[src/rtl/rr_packet_arbiter_pkg.sv]
// Shared NoC definitions for the round-robin packet arbiter.
// Holds the arbiter state encoding.
package rr_packet_arbiter_pkg;

  typedef enum logic {
    ST_IDLE   = 1'b0,
    ST_LOCKED = 1'b1
  } arb_state_t;

endpackage

[src/rtl/rr_packet_arbiter_onehot_enc.sv]
// One-hot to binary index encoder (LSB0 or MSB0 numbering).
// Ports: onehot (NUM_SIGNALS) in, index (INDEX_WIDTH) out; zero in -> 0.
module rr_packet_arbiter_onehot_enc #(
  parameter int NUM_SIGNALS = 4,
  parameter int INDEX_WIDTH = $clog2(NUM_SIGNALS),
  parameter     DIRECTION   = "LSB0"
) (
  input  logic [NUM_SIGNALS-1:0] onehot,
  output logic [INDEX_WIDTH-1:0] index
);

  always_comb begin
    index = '0;
    for (int i = 0; i < NUM_SIGNALS; i++) begin
      if (onehot[i]) begin
        if (DIRECTION == "LSB0") begin
          index = index | INDEX_WIDTH'(i);
        end else begin
          index = index | INDEX_WIDTH'(NUM_SIGNALS - 1 - i);
        end
      end
    end
  end

endmodule

[src/rtl/rr_packet_arbiter.sv]
// Packet-locked round-robin arbiter: grant held until the tail flit moves.
// Ports: clk, reset_n, request, request_tail, downstream_ready in;
//        grant_oh, grant_valid, grant_idx out.
module rr_packet_arbiter
  import rr_packet_arbiter_pkg::*;
#(
  parameter int NUM_REQUESTERS = 4,
  parameter int INDEX_WIDTH    = $clog2(NUM_REQUESTERS)
) (
  input  logic                      clk,
  input  logic                      reset_n,
  input  logic [NUM_REQUESTERS-1:0] request,
  input  logic [NUM_REQUESTERS-1:0] request_tail,
  input  logic                      downstream_ready,
  output logic [NUM_REQUESTERS-1:0] grant_oh,
  output logic                      grant_valid,
  output logic [INDEX_WIDTH-1:0]    grant_idx
);

  arb_state_t                state_q, state_d;
  logic [INDEX_WIDTH-1:0]    ptr_q, ptr_d;
  logic [NUM_REQUESTERS-1:0] grant_q, grant_d;
  logic [NUM_REQUESTERS-1:0] pick;
  logic [INDEX_WIDTH-1:0]    pos;
  logic                      found;
  logic                      xfer;
  logic                      tail_hit;

  rr_packet_arbiter_onehot_enc #(
    .NUM_SIGNALS (NUM_REQUESTERS),
    .INDEX_WIDTH (INDEX_WIDTH),
    .DIRECTION   ("LSB0")
  ) u_enc (
    .onehot (grant_q),
    .index  (grant_idx)
  );

  always_ff @(posedge clk) begin
    if (!reset_n) begin
      state_q <= ST_IDLE;
      ptr_q   <= '0;
      grant_q <= '0;
    end else begin
      state_q <= state_d;
      ptr_q   <= ptr_d;
      grant_q <= grant_d;
    end
  end

  // Scan starts at ptr and wraps; first set request wins.
  always_comb begin
    pick  = '0;
    found = 1'b0;
    pos   = '0;
    for (int i = 0; i < NUM_REQUESTERS; i++) begin
      pos = INDEX_WIDTH'((int'(ptr_q) + i) % NUM_REQUESTERS);
      if (!found && request[pos]) begin
        pick[pos] = 1'b1;
        found     = 1'b1;
      end
    end
  end

  // Only the granted port's request/tail bits matter.
  assign xfer     = downstream_ready & |(grant_q & request);
  assign tail_hit = |(grant_q & request_tail);

  always_comb begin
    state_d = state_q;
    ptr_d   = ptr_q;
    grant_d = grant_q;
    unique case (state_q)
      ST_IDLE: begin
        if (found) begin
          grant_d = pick;
          state_d = ST_LOCKED;
        end
      end
      ST_LOCKED: begin
        if (xfer && tail_hit) begin
          grant_d = '0;
          state_d = ST_IDLE;
          if (int'(grant_idx) == NUM_REQUESTERS - 1) begin
            ptr_d = '0;
          end else begin
            ptr_d = grant_idx + 1'b1;
          end
        end
      end
      default: begin
        state_d = ST_IDLE;
        grant_d = '0;
      end
    endcase
  end

  always_comb begin
    grant_oh    = grant_q;
    grant_valid = |grant_q;
  end

endmodule

[config.mk]
export PLATFORM = ihp-sg13g2
export DESIGN_NAME = rr_packet_arbiter
export DESIGN_NICKNAME = d
export VERILOG_FILES = /design/src/rtl/rr_packet_arbiter_pkg.sv /design/src/rtl/rr_packet_arbiter_onehot_enc.sv /design/src/rtl/rr_packet_arbiter.sv
export SDC_FILE = /design/constraint.sdc
export NUM_CORES = 1
export LEC_CHECK = 0
export BUFFER_PORTS_ARGS = -buffer_cell sg13g2_buf_4
export CAP_MARGIN = 5
export CORE_AREA = 20 20 83 86
export CTS_CLUSTER_SIZE = 5
export DETAILED_ROUTE_END_ITERATION = 10
export DIE_AREA = 0 0 103 106
export GPL_TIMING_DRIVEN = 1
export PLACE_DENSITY_LB_ADDON = 0.05
export REMOVE_ABC_BUFFERS = 1
export SKIP_CTS_REPAIR_TIMING = 1
export SLEW_MARGIN = 20
export SYNTH_ARGS = -nofsm -noshare
export SYNTH_HDL_FRONTEND = slang
export SYNTH_SLANG_ARGS = --single-unit
[constraint.sdc]
create_clock -name clk -period 1.1 [get_ports clk]
set_clock_uncertainty 0.05 [all_clocks]
set_input_delay 0.165 -clock clk [delete_from_list [all_inputs] [get_ports clk]]
set_output_delay 0.165 -clock clk [all_outputs]
set_load 0.005 [all_outputs]
==> results of run 1 <==
[flip-flops by register name, indices dropped and copies added, names as in the netlist]
name and flops:
grant_oh 4, ptr_q 2, state_q 1
[cells in the mapped netlist (all sizes together), types with 2 or more instances]
cell type / n / area, um^2
or2: 4 / 39.9
nor2: 2 / 14.5
a21oi: 4 / 36.3
nand2: 7 / 50.8
nor2b: 3 / 27.2
and2: 3 / 27.2
inv: 7 / 38.1
o21ai: 9 / 81.6
dfrbpq: 7 / 343
nand4: 4 / 43.5
a22oi: 4 / 43.4
[final cells by class]
| type | count | area share [%] |
|---|---|---|
| Clock buffer | 3 | 2.28 |
| Clock inverter | 1 | 0.455 |
| Inverter | 7 | 3.19 |
| Multi-Input combinational cell | 47 | 38.2 |
| Sequential cell | 7 | 29.0 |
| Tie cell | 7 | 4.25 |
| Timing Repair Buffer | 20 | 22.6 |
[where the power goes]
part,internal [mW],switching [mW]
Combinational,0.0461,0.0353
Clock,0.0567,0.0646
Sequential,0.352,0.00475
Total,0.455,0.105
[routing by layer]
layer	GRT usage (%)	vias up	part of all wire [%]
Metal1	-	276	-
Metal2	7.82	225	54
Metal3	5.07	2	46
Metal4	0	0	0.092
Metal5	0	-	0
[cells by family after synthesis]
family	Yosys count	share of synthesized area [%]
compound gates	18	20.8
xor+xnor	1	1.72
buf+inv	7	4.51
flops	7	40.6
mux	1	2.36
other cells	1	0.859
simple gates	27	29.2
[worst max-delay path, cell delays in order, from the launching register on]
cell      delay (ns)
dfrbpq_1        0.21
a22oi_1         0.08
a221oi_1        0.18
buf_2           0.14
mux2_2          0.18
nor2_1          0.05
[worst max-delay path by stage]
stage                           start          end  slack (ns)  depth (start not counted)
after floorplan           grant_oh[2]     ptr_q[0]         0.1                          4
after global placement     request[0]  grant_oh[2]        0.05                          6
after detailed placement   request[0]     ptr_q[0]        0.05                          6
after CTS                 grant_oh[0]     ptr_q[0]        0.05                          5
after global routing      grant_oh[2]     ptr_q[0]       0.008                          5
final                     grant_oh[2]     ptr_q[0]        0.09                          5
[stage by stage]
step | util, % | worst slack (ns) | instance area, um^2
6_report | 31.7 | 0.0950 | 1200
5_1_grt | 31.7 | 0.00815 | 1200
4_1_cts | 31.6 | 0.0521 | 1190
3_5_place_dp | 30.7 | 0.0456 | 1160
3_3_place_gp | 30.7 | 0.0496 | 1160
2_1_floorplan | - | 0.0986 | 889
[cell usage in the layout, fill, tap and decap left out, types with 3 or more instances in the layout]
| cell | instances |
|---|---|
| a21oi_1 | 4 |
| a22oi_1 | 4 |
| and2_1 | 3 |
| buf_2 | 4 |
| buf_4 | 17 |
| dfrbpq_1 | 5 |
| inv_1 | 8 |
| nand2_1 | 7 |
| nand4_1 | 4 |
| nor2b_1 | 3 |
| o21ai_1 | 9 |
| tiehi | 7 |
==> insert_results.sql, run 1 <==
INSERT INTO impl_metrics (metric_group, metric, value, unit) VALUES
('placed_design', 'dp_cells', '88', ''),
('floorplanning', 'tapcell.inserted', '0', ''),
('drt', 'routedLengthmetal2', '1.18', 'mm'),
('synth', 'postSynthAreaPerCell', '13.6', 'um^2'),
('final_layout', 'syn2layout_area_growth', '41.4', '%'),
('drt', 'metal4_wirelength', '2', 'um'),
('final_layout', 'instances_no_fill', '92', ''),
('drt', 'drt_iter0_drc', '20', ''),
('final_layout', 'multi_input_comb_area', '457', 'um^2'),
('drt', 'postRouteAntennaNets', '0', ''),
('floorplanning', 'num_io_pins', '18', ''),
('final_layout', 'layout.nets', '104', ''),
('critical_path', 'timing_worst_setup_path_type', 'register to register', ''),
('sta', 'setup_viol', '0', ''),
('sta', 'report.final.hold_viol_count', '0', ''),
('drt', 'wl', '2.18', 'mm'),
('drt', 'wl_per_cell', '23.7', 'um'),
('cts', 'cts_max_level', '1', ''),
('global_routing', 'total_track_usage', '3.12', '%'),
('drt', 'post_drt_via_cell_ratio', '5.47', ''),
('cts', 'cts_tree', 'done', ''),
('sta', 'relSlewSlack', '93.2', '%'),
('cts', 'clock-root-buffer', 'buf_2', ''),
('power', 'pwr_cell_area', '468', 'mW/mm^2'),
('critical_path', 'startpoint_type', 'register', ''),
('drt', 'drt_drc_violations_left', '0', ''),
('cts', 'cts_made_buffers', '3', ''),
('sta', 'final_max_slew_violation_count', '0', ''),
('power', 'irDropWorstVdd', '1.86', 'mV'),
('min_path', 'timing.hold.worst_path_depth', '3', ''),
('power', 'cellLeakagePower', '165', 'nW'),
('floorplanning', 'core-area', '0.00377', 'mm^2'),
('floorplanning', 'floorplan.die.height', '106', 'um'),
('critical_path', 'worstReg2RegEnd', 'ptr_q[0]', ''),
('sta', 'worst_pin_slew', '0.171', 'ns'),
('critical_path', 'regToRegStartpoint', 'grant_oh[2]', ''),
('min_path', 'timing.hold.worst.start', 'reset_n', ''),
('global_routing', 'grt_first_pass_wirelength', '3.56', 'mm'),
('sta', 'final.setup.tns', '0', 'ns'),
('synth', 'synth-main-ff-cell', 'dfrbpq_1', ''),
('min_path', 'end_point_of_the_most_critical_hold_path', 'ptr_q[0]', ''),
('placed_design', 'routabilityCongestion', '0.491', ''),
('global_routing', 'grt_antenna_before_repair', '0', ''),
('drt', 'detailroute.via_count', '503', ''),
('synth', 'netlist_area', '846', 'um^2'),
('final_layout', 'layout-drive-gt1-share', '29.3', '%'),
('sta', 'min_period', '1.01', 'ns'),
('floorplanning', 'placement_rows', '16', ''),
('cts', 'worstSkewPairLatency', '0.16', 'ns'),
('floorplanning', 'initial_core_utilization', '22.4', '%'),
('synth', 'postSynthRegisterBits', '7', ''),
('critical_path', 'critical_path.max_fanout', '5', ''),
('drt', 'drt_pass1_iterations', '2', ''),
('drt', 'metal3_length', '1.00', 'mm'),
('floorplanning', 'die-area', '0.0109', 'mm^2'),
('placed_design', 'detailedPlacementHpwl', '1.83', 'mm'),
('critical_path', 'setup_slack_of_the_worst_register_to_register_path', '0.09', 'ns'),
('min_path', 'worst_hold_path_type', 'primary input to register', ''),
('power', 'total_power', '0.560', 'mW'),
('critical_path', 'crit_arrival', '0.99', 'ns'),
('synth', 'seq_area_frac_synth', '40.6', '%'),
('sta', 'rsz_0062_raised_after_global_routing', 'false', ''),
('critical_path', 'worst_setup_path_end_kind', 'register', ''),
('run_status', 'run_status', 'finished, final reports clean', ''),
('cts', 'cts_clock_pin_slew_for_the_worst_setup_and_hold_paths', '0.05', 'ns'),
('cts', 'cts.sink_count', '7', ''),
('job', 'maxCapViolations', '0', ''),
('global_routing', 'grt_max_degree', '9', ''),
('final_layout', 'layout.area.seq', '347', 'um^2'),
('critical_path', 'worst-r2r-cell-count', '5', ''),
('global_routing', 'grt_overflow_total', '0', ''),
('synth', 'yosysUniqueCellTypes', '20', ''),
('sta', 'number_of_max_fanout_violations_in_the_final_report', '0', ''),
('global_routing', 'grt_pass1_vias', '543', ''),
('sta', 'hold-worst-slack', '0.148', 'ns'),
('synth', 'syn-instance-count', '62', ''),
('critical_path', 'cp_data_required_time', '1.09', 'ns'),
('placed_design', 'placement.io_buffers', '17', ''),
('sta', 'maxClockFrequency', '995', 'MHz'),
('cts', 'cts_max_path_buffers', '2', ''),
('synth', 'synth-warning-count', '1', ''),
('final_layout', 'antenna_cells', '0', ''),
('sta', 'crit_share_post_route', '91.4', '%'),
('floorplanning', 'floorplan.die.width', '103', 'um'),
('final_layout', 'num-fill-cells', '269', '');
(Power assumes the default switching activity.)
==> run 2: changes to the inputs <==
--- a/config.mk
+++ b/config.mk
@@ -5,6 +5,7 @@
 export SDC_FILE = /design/constraint.sdc
 export NUM_CORES = 1
 export LEC_CHECK = 0
+export ABC_AREA = 1
 export BUFFER_PORTS_ARGS = -buffer_cell sg13g2_buf_4
 export CAP_MARGIN = 5
 export CORE_AREA = 20 20 83 86
==> run 2 against run 1 <==
  * The flow now finishes with violations (negative setup slack)
  * Die area is the same
  * Area after synthesis rose by 70%
  * Cell count rose by 110%
  * Register-to-register slack worse by 0.26 ns
  * Critical path type unchanged
==> insert_results.sql, run 2 <==
INSERT INTO impl_metrics (metric_group, metric, value, unit) VALUES
('critical_path', 'critical_path.max_fanout', '7', ''),
('critical_path', 'crit_path_end', 'grant_oh[0]', ''),
('critical_path', 'regToRegStartpoint', 'ptr_q[0]', ''),
('sta', 'relSlewSlack', '94.4', '%'),
('synth', 'synth-warning-count', '1', ''),
('floorplanning', 'initial_core_utilization', '38.2', '%'),
('sta', 'final_critical_path_setup_slack', '-0.163', 'ns'),
('drt', 'drt_pass1_iterations', '4', ''),
('global_routing', 'grt_max_degree', '8', ''),
('placed_design', 'detailedPlacementHpwl', '2.80', 'mm'),
('placed_design', 'placement.io_buffers', '17', ''),
('sta', 'final_max_slew_violation_count', '0', ''),
('synth', 'syn-instance-count', '130', ''),
('synth', 'postSynthAreaPerCell', '11.1', 'um^2'),
('drt', 'wl_per_cell', '17.7', 'um'),
('drt', 'wl', '3.39', 'mm'),
('final_layout', 'layout_commonest_cell', 'buf_1', ''),
('critical_path', 'critical-path-slowest-cell', 'dfrbpq_2', ''),
('power', 'pwr_cell_area', '307', 'mW/mm^2'),
('min_path', 'timing.hold.worst_path_depth', '3', ''),
('floorplanning', 'num_io_pins', '18', ''),
('synth', 'synth-main-ff-cell', 'dfrbpq_1', ''),
('cts', 'clock-root-buffer', 'buf_2', ''),
('final_layout', 'largest_reg_flops', '4', ''),
('synth', 'synth.most_common_cell', 'nand2_1', ''),
('power', 'cellLeakagePower', '116', 'nW'),
('critical_path', 'critPathMaxStageDelay', '0.22', 'ns'),
('floorplanning', 'core-area', '0.00377', 'mm^2'),
('critical_path', 'setup_slack_of_the_worst_register_to_register_path', '-0.16', 'ns'),
('drt', 'postRouteAntennaNets', '0', ''),
('critical_path', 'timing_worst_setup_path_type', 'register to register', ''),
('floorplanning', 'placement_rows', '16', ''),
('critical_path', 'most_used_cell_along_the_critical_path', 'nand2_2', ''),
('power', 'total_power', '0.630', 'mW'),
('sta', 'maxClockFrequency', '792', 'MHz'),
('drt', 'drt_drc_violations_left', '0', ''),
('global_routing', 'grt_first_pass_wirelength', '5.40', 'mm'),
('drt', 'post_drt_via_cell_ratio', '5.06', ''),
('critical_path', 'crit_path_start', 'ptr_q[0]', ''),
('global_routing', 'global_route.usage.metal3', '6.62', '%'),
('floorplanning', 'tapcell.inserted', '0', ''),
('critical_path', 'buf_inv_stages_crit_path', '3', ''),
('critical_path', 'crit_arrival', '1.24', 'ns'),
('sta', 'hold-worst-slack', '0.123', 'ns'),
('global_routing', 'grt_pass1_vias', '972', ''),
('synth', 'yosysUniqueCellTypes', '21', ''),
('global_routing', 'global_route.peak_usage_layer', 'Metal2', ''),
('sta', 'crit_share_post_route', '115', '%'),
('placed_design', 'placement.setup.worst_slack', '-0.165', 'ns'),
('global_routing', 'global_route.usage.metal4', '0', '%'),
('synth', 'yosys-top-cells-area', 'dfrbpq_1 (24%), nand2_1 (19%), nor2_1 (10%)', ''),
('cts', 'cts_max_level', '1', ''),
('critical_path', 'path_cells', 'buf_8, inv_8, nand2_2, nand2_2, nand2_2, nand2_2, nor2_2, buf_1, nand2_2, nor2_1, nor2_1, nand2_1, nand2_1, a21oi_1', ''),
('sta', 'final.setup.tns', '-0.695', 'ns'),
('job', 'maxCapViolations', '0', ''),
('sta', 'rsz_0062_raised_after_global_routing', 'true', ''),
('sta', 'min_period', '1.26', 'ns'),
('sta', 'report.final.hold_viol_count', '0', ''),
('sta', 'number_of_max_fanout_violations_in_the_final_report', '0', ''),
('min_path', 'worst_hold_path_type', 'primary input to register', ''),
('critical_path', 'number_of_logic_stages_on_the_critical_path_including_buffering', '14', ''),
('run_status', 'run_status', 'finished with violations', ''),
('placed_design', 'routabilityCongestion', '0.520', ''),
('critical_path', 'worst_path_dominant_cell_family', 'simple AND/OR/NAND/NOR gates', ''),
('floorplanning', 'floorplan.die.height', '106', 'um'),
('run_status', 'violations', 'negative setup slack', ''),
('global_routing', 'grt_antenna_before_repair', '0', ''),
('critical_path', 'startpoint_type', 'register', ''),
('cts', 'cts_tree', 'done', ''),
('synth', 'seq_area_frac_synth', '23.8', '%'),
('drt', 'drt_iter0_drc', '51', ''),
('global_routing', 'grt_overflow_total', '0', ''),
('drt', 'detailroute.via_count', '972', ''),
('synth', 'post_synth_most_frequent_cells', 'nand2_1 (38), nor2_1 (20), inv_1 (13)', ''),
('final_layout', 'layout-drive-gt1-share', '31.8', '%'),
('floorplanning', 'die-area', '0.0109', 'mm^2'),
('power', 'irDropWorstVdd', '4.06', 'mV'),
('synth', 'yosys.area.top_type_share', '23.8', '%'),
('critical_path', 'worst-r2r-cell-count', '14', ''),
('critical_path', 'worst_setup_path_end_kind', 'register', ''),
('cts', 'worstSkewPairLatency', '0.15', 'ns'),
('floorplanning', 'floorplan.die.width', '103', 'um'),
('critical_path', 'cp_data_required_time', '1.08', 'ns'),
('critical_path', 'worstReg2RegEnd', 'grant_oh[0]', ''),
('final_layout', 'syn2layout_area_growth', '42.3', '%'),
('cts', 'cts.sink_count', '7', ''),
('final_layout', 'most-common-layout-cells', 'buf_1 (33), nand2_1 (28), nand2_2 (21)', ''),
('final_layout', 'layout.nets', '204', ''),
('cts', 'cts_made_buffers', '3', ''),
('cts', 'cts_clock_pin_slew_for_the_worst_setup_and_hold_paths', '0.05', 'ns'),
('sta', 'worst_pin_slew', '0.141', 'ns'),
('final_layout', 'antenna_cells', '0', ''),
('placed_design', 'dp_cells', '186', ''),
('global_routing', 'total_track_usage', '4.41', '%'),
('final_layout', 'instances_no_fill', '192', ''),
('sta', 'setup_viol', '5', ''),
('global_routing', 'grtUsagemetal2', '11.8', '%'),
('synth', 'netlist_area', '0.00144', 'mm^2'),
('cts', 'cts_max_path_buffers', '2', ''),
('synth', 'synth.largest_area_cell', 'dfrbpq_1', ''),
('synth', 'postSynthRegisterBits', '7', '');
[run 2: layout make-up]
type / instances / area [um^2]
multi-input combinational: 105 / 971
fill: 251 / 1720
clock buffer: 3 / 27.2
sequential: 7 / 347
clock inverter: 1 / 5.44
tie: 7 / 50.8
inverter: 14 / 88.9
timing repair buffer: 55 / 561
[run 2: report_power, final]
group,internal [mW],total (mW),switching [mW]
combinational,0.0767,0.152,0.0753
sequential,0.353,0.359,0.00550
clock,0.0567,0.120,0.0630
total,0.487,0.630,0.144
[run 2: how the worst min path moves through the flow]
stage	startpoint	endpoint	slack, ns
global route	reset_n	grant_oh[3]	0.12
CTS	reset_n	ptr_q[0]	0.12
global placement	state_q	state_q	0.27
detailed placement	state_q	state_q	0.29
floorplan	reset_n	ptr_q[0]	0.20
finish	reset_n	ptr_q[0]	0.12
[run 2: logic make-up after synthesis]
group	synth area share (%)
compound gates	7.43
xor+xnor	1.01
buf+inv	14.1
flops	23.8
other cells	0.504
simple gates	53.2
[run 2: per-stage QoR]
stage | util [%] | cell area (um^2)
3_3_place_gp | 49.9 | 1880
2_1_floorplan | - | 1370
5_1_grt | 54.3 | 2050
3_5_place_dp | 49.9 | 1880
4_1_cts | 50.7 | 1910
6_report | 54.3 | 2050
[run 2: worst min-delay path, delay by kind of cell]
family / cells / cell delay [ns]
buffers and inverters: 1 / 0.07
AO/OA/AOI/OAI: 2 / 0.07
[run 2: routing by layer]
metal | up-vias | wire [um]
Metal1 | 531 | -
Metal2 | 419 | 1820
Metal3 | 22 | 1410
Metal4 | 0 | 161
Metal5 | - | 0
==> run 3: changes to the inputs <==
--- a/config.mk
+++ b/config.mk
@@ -8,10 +8,10 @@
 export ABC_AREA = 1
 export BUFFER_PORTS_ARGS = -buffer_cell sg13g2_buf_4
 export CAP_MARGIN = 5
-export CORE_AREA = 20 20 83 86
+export CORE_MARGIN = 20
+export CORE_UTILIZATION = 29
 export CTS_CLUSTER_SIZE = 5
 export DETAILED_ROUTE_END_ITERATION = 10
-export DIE_AREA = 0 0 103 106
 export GPL_TIMING_DRIVEN = 1
 export PLACE_DENSITY_LB_ADDON = 0.05
 export REMOVE_ABC_BUFFERS = 1
==> run 3 against run 2 <==
  * The flow still finishes with violations (negative setup slack)
  * Via count down 4.1%
  * Count of clock-buffer cells in the layout unchanged
  * Die area up 12%
  * Clock power up 42%
  * Cell count down 3.6%
  * Flip-flop and latch count unchanged
  * Routed wire length down 3.0%
  * Register-to-register slack better by 0.05 ns
  * First-iteration DRC count down 53%
==> insert_results.sql, run 3 (synthesis gave the netlist of run 2 again) <==
INSERT INTO impl_metrics (metric_group, metric, value, unit) VALUES
('run_status', 'run_status', 'finished with violations', ''),
('run_status', 'violations', 'negative setup slack', ''),
('sta', 'min_period', '1.22', 'ns'),
('critical_path', 'startpoint_type', 'register', ''),
('final_layout', 'layout.nets', '197', ''),
('drt', 'metal4_wirelength', '70', 'um'),
('placed_design', 'post_dp_cell_area', '0.00186', 'mm^2'),
('sta', 'number_of_max_fanout_violations_in_the_final_report', '0', ''),
('placed_design', 'detailedPlacementHpwl', '2.76', 'mm'),
('sta', 'relSlewSlack', '94.3', '%'),
('floorplanning', 'core-area', '0.00450', 'mm^2'),
('drt', 'metal3_length', '1.46', 'mm'),
('global_routing', 'grt_pass1_vias', '977', ''),
('sta', 'report.final.hold_viol_count', '0', ''),
('critical_path', 'worst_setup_path_end_kind', 'register', ''),
('final_layout', 'num-fill-cells', '303', ''),
('global_routing', 'grt_overflow_total', '0', ''),
('sta', 'final_critical_path_setup_slack', '-0.118', 'ns'),
('drt', 'drt_iter0_drc', '24', ''),
('critical_path', 'cp_data_required_time', '1.10', 'ns'),
('sta', 'rsz_0062_raised_after_global_routing', 'true', ''),
('cts', 'worstSkewPairLatency', '0.17', 'ns'),
('job', 'maxCapViolations', '0', ''),
('floorplanning', 'num_io_pins', '18', ''),
('cts', 'cts_made_buffers', '3', ''),
('drt', 'routedLengthmetal2', '1.74', 'mm'),
('cts', 'cts_max_level', '1', ''),
('global_routing', 'total_track_usage', '3.97', '%'),
('floorplanning', 'floorplan.die.width', '110', 'um'),
('final_layout', 'instances_no_fill', '185', ''),
('drt', 'detailroute.via_count', '932', ''),
('sta', 'crit_share_post_route', '111', '%'),
('floorplanning', 'die-area', '0.0122', 'mm^2'),
('cts', 'clock-root-buffer', 'buf_4', ''),
('power', 'cellLeakagePower', '164', 'nW'),
('sta', 'final_max_slew_violation_count', '0', ''),
('final_layout', 'layout_commonest_cell', 'nand2_1', ''),
('global_routing', 'grt_first_pass_wirelength', '5.41', 'mm'),
('floorplanning', 'tapcell.inserted', '0', ''),
('placed_design', 'routabilityCongestion', '0.515', ''),
('placed_design', 'dp_cells', '180', ''),
('sta', 'worst_pin_slew', '0.143', 'ns'),
('power', 'pwr_cell_area', '336', 'mW/mm^2'),
('power', 'irDropWorstVdd', '7.39', 'mV'),
('critical_path', 'crit_arrival', '1.21', 'ns'),
('drt', 'wl', '3.29', 'mm'),
('floorplanning', 'placement_rows', '17', ''),
('floorplanning', 'floorplan.die.height', '110', 'um'),
('global_routing', 'grt_max_degree', '7', ''),
('final_layout', 'syn2layout_area_growth', '39.3', '%'),
('drt', 'wl_per_cell', '17.8', 'um'),
('min_path', 'worst_hold_path_type', 'primary input to register', ''),
('cts', 'cts_max_path_buffers', '2', ''),
('critical_path', 'critical_path.max_fanout', '5', ''),
('final_layout', 'design_area', '0.00201', 'mm^2'),
('drt', 'postRouteAntennaNets', '0', ''),
('cts', 'cts.sink_count', '7', ''),
('final_layout', 'layout-drive-gt1-share', '31.4', '%'),
('drt', 'drt_pass1_iterations', '4', ''),
('final_layout', 'most-common-layout-cells', 'nand2_1 (31), buf_1 (25), buf_4 (21)', ''),
('global_routing', 'grt_antenna_before_repair', '0', ''),
('drt', 'drt_drc_violations_left', '0', ''),
('cts', 'cts_tree', 'done', ''),
('placed_design', 'placement.io_buffers', '17', ''),
('sta', 'maxClockFrequency', '821', 'MHz'),
('final_layout', 'largest_reg_flops', '4', ''),
('cts', 'cts_clock_pin_slew_for_the_worst_setup_and_hold_paths', '0.04', 'ns'),
('critical_path', 'timing_worst_setup_path_type', 'register to register', ''),
('final_layout', 'antenna_cells', '0', ''),
('drt', 'post_drt_via_cell_ratio', '5.04', ''),
('sta', 'setup_viol', '5', ''),
('floorplanning', 'initial_core_utilization', '32.0', '%'),
('sta', 'final.setup.tns', '-0.494', 'ns');
==> run 3: final timing paths <==
| path | from | to | slack, ns | cells past startpoint |
|---|---|---|---|---|
| setup reg to reg | ptr_q[1] | grant_oh[3] | -0.12 | 11 |
| hold / removal | reset_n | ptr_q[0] | 0.11 | 3 |
| setup / recovery | ptr_q[1] | grant_oh[3] | -0.12 | 11 |
| hold reg to reg | state_q | state_q | 0.26 | 2 |
==> run 3: area by class of cell <==
class / count / area (um^2) / area share [%]
multi-input cells: 105 / 953 / 47.5
repair buffers: 48 / 517 / 25.8
flip-flops and latches: 7 / 347 / 17.3
inverters: 14 / 90.7 / 4.52
tie cells: 7 / 50.8 / 2.53
clock buffers: 3 / 43.5 / 2.17
clock inverters: 1 / 5.44 / 0.271
==> run 3: critical path: stages (launching register included) <==
cell      delay (ns)
dfrbpq_2        0.22
buf_8           0.09
xor2_1          0.11
nand2_2         0.06
nand2_2         0.06
nor2_2          0.09
nand3_1         0.15
nand2_2         0.08
nand2_2         0.05
nor2b_1         0.06
nor2_1          0.04
nor2b_1         0.05
==> run 3: where the power goes <==
part	internal [mW]	total [mW]	switching, mW
clock	0.102	0.170	0.0679
sequential	0.354	0.361	0.00647
combinational	0.0725	0.143	0.0704
total	0.529	0.674	0.145
==> run 3: layer usage <==
layer	vias to the layer above	track usage, %	part of all wire, %
Metal3	17	6.12	44
Metal4	2	0	2.1
Metal1	515	-	-
Metal2	398	10.3	53
Metal5	-	0	0.36
==> run 3: stage by stage <==
| stage | hold WS [ns] | setup WS, ns | util, % | total power, mW |
|---|---|---|---|---|
| finish | 0.115 | -0.118 | 44.6 | 0.674 |
| global route | 0.108 | -0.234 | 44.6 | 0.716 |
| CTS | 0.109 | -0.174 | 42.3 | 0.672 |
| detailed placement | 0.276 | -0.148 | 41.2 | 0.497 |
| global placement | 0.273 | -0.182 | 41.2 | 0.497 |
| floorplan | 0.202 | -0.140 | - | 0.427 |
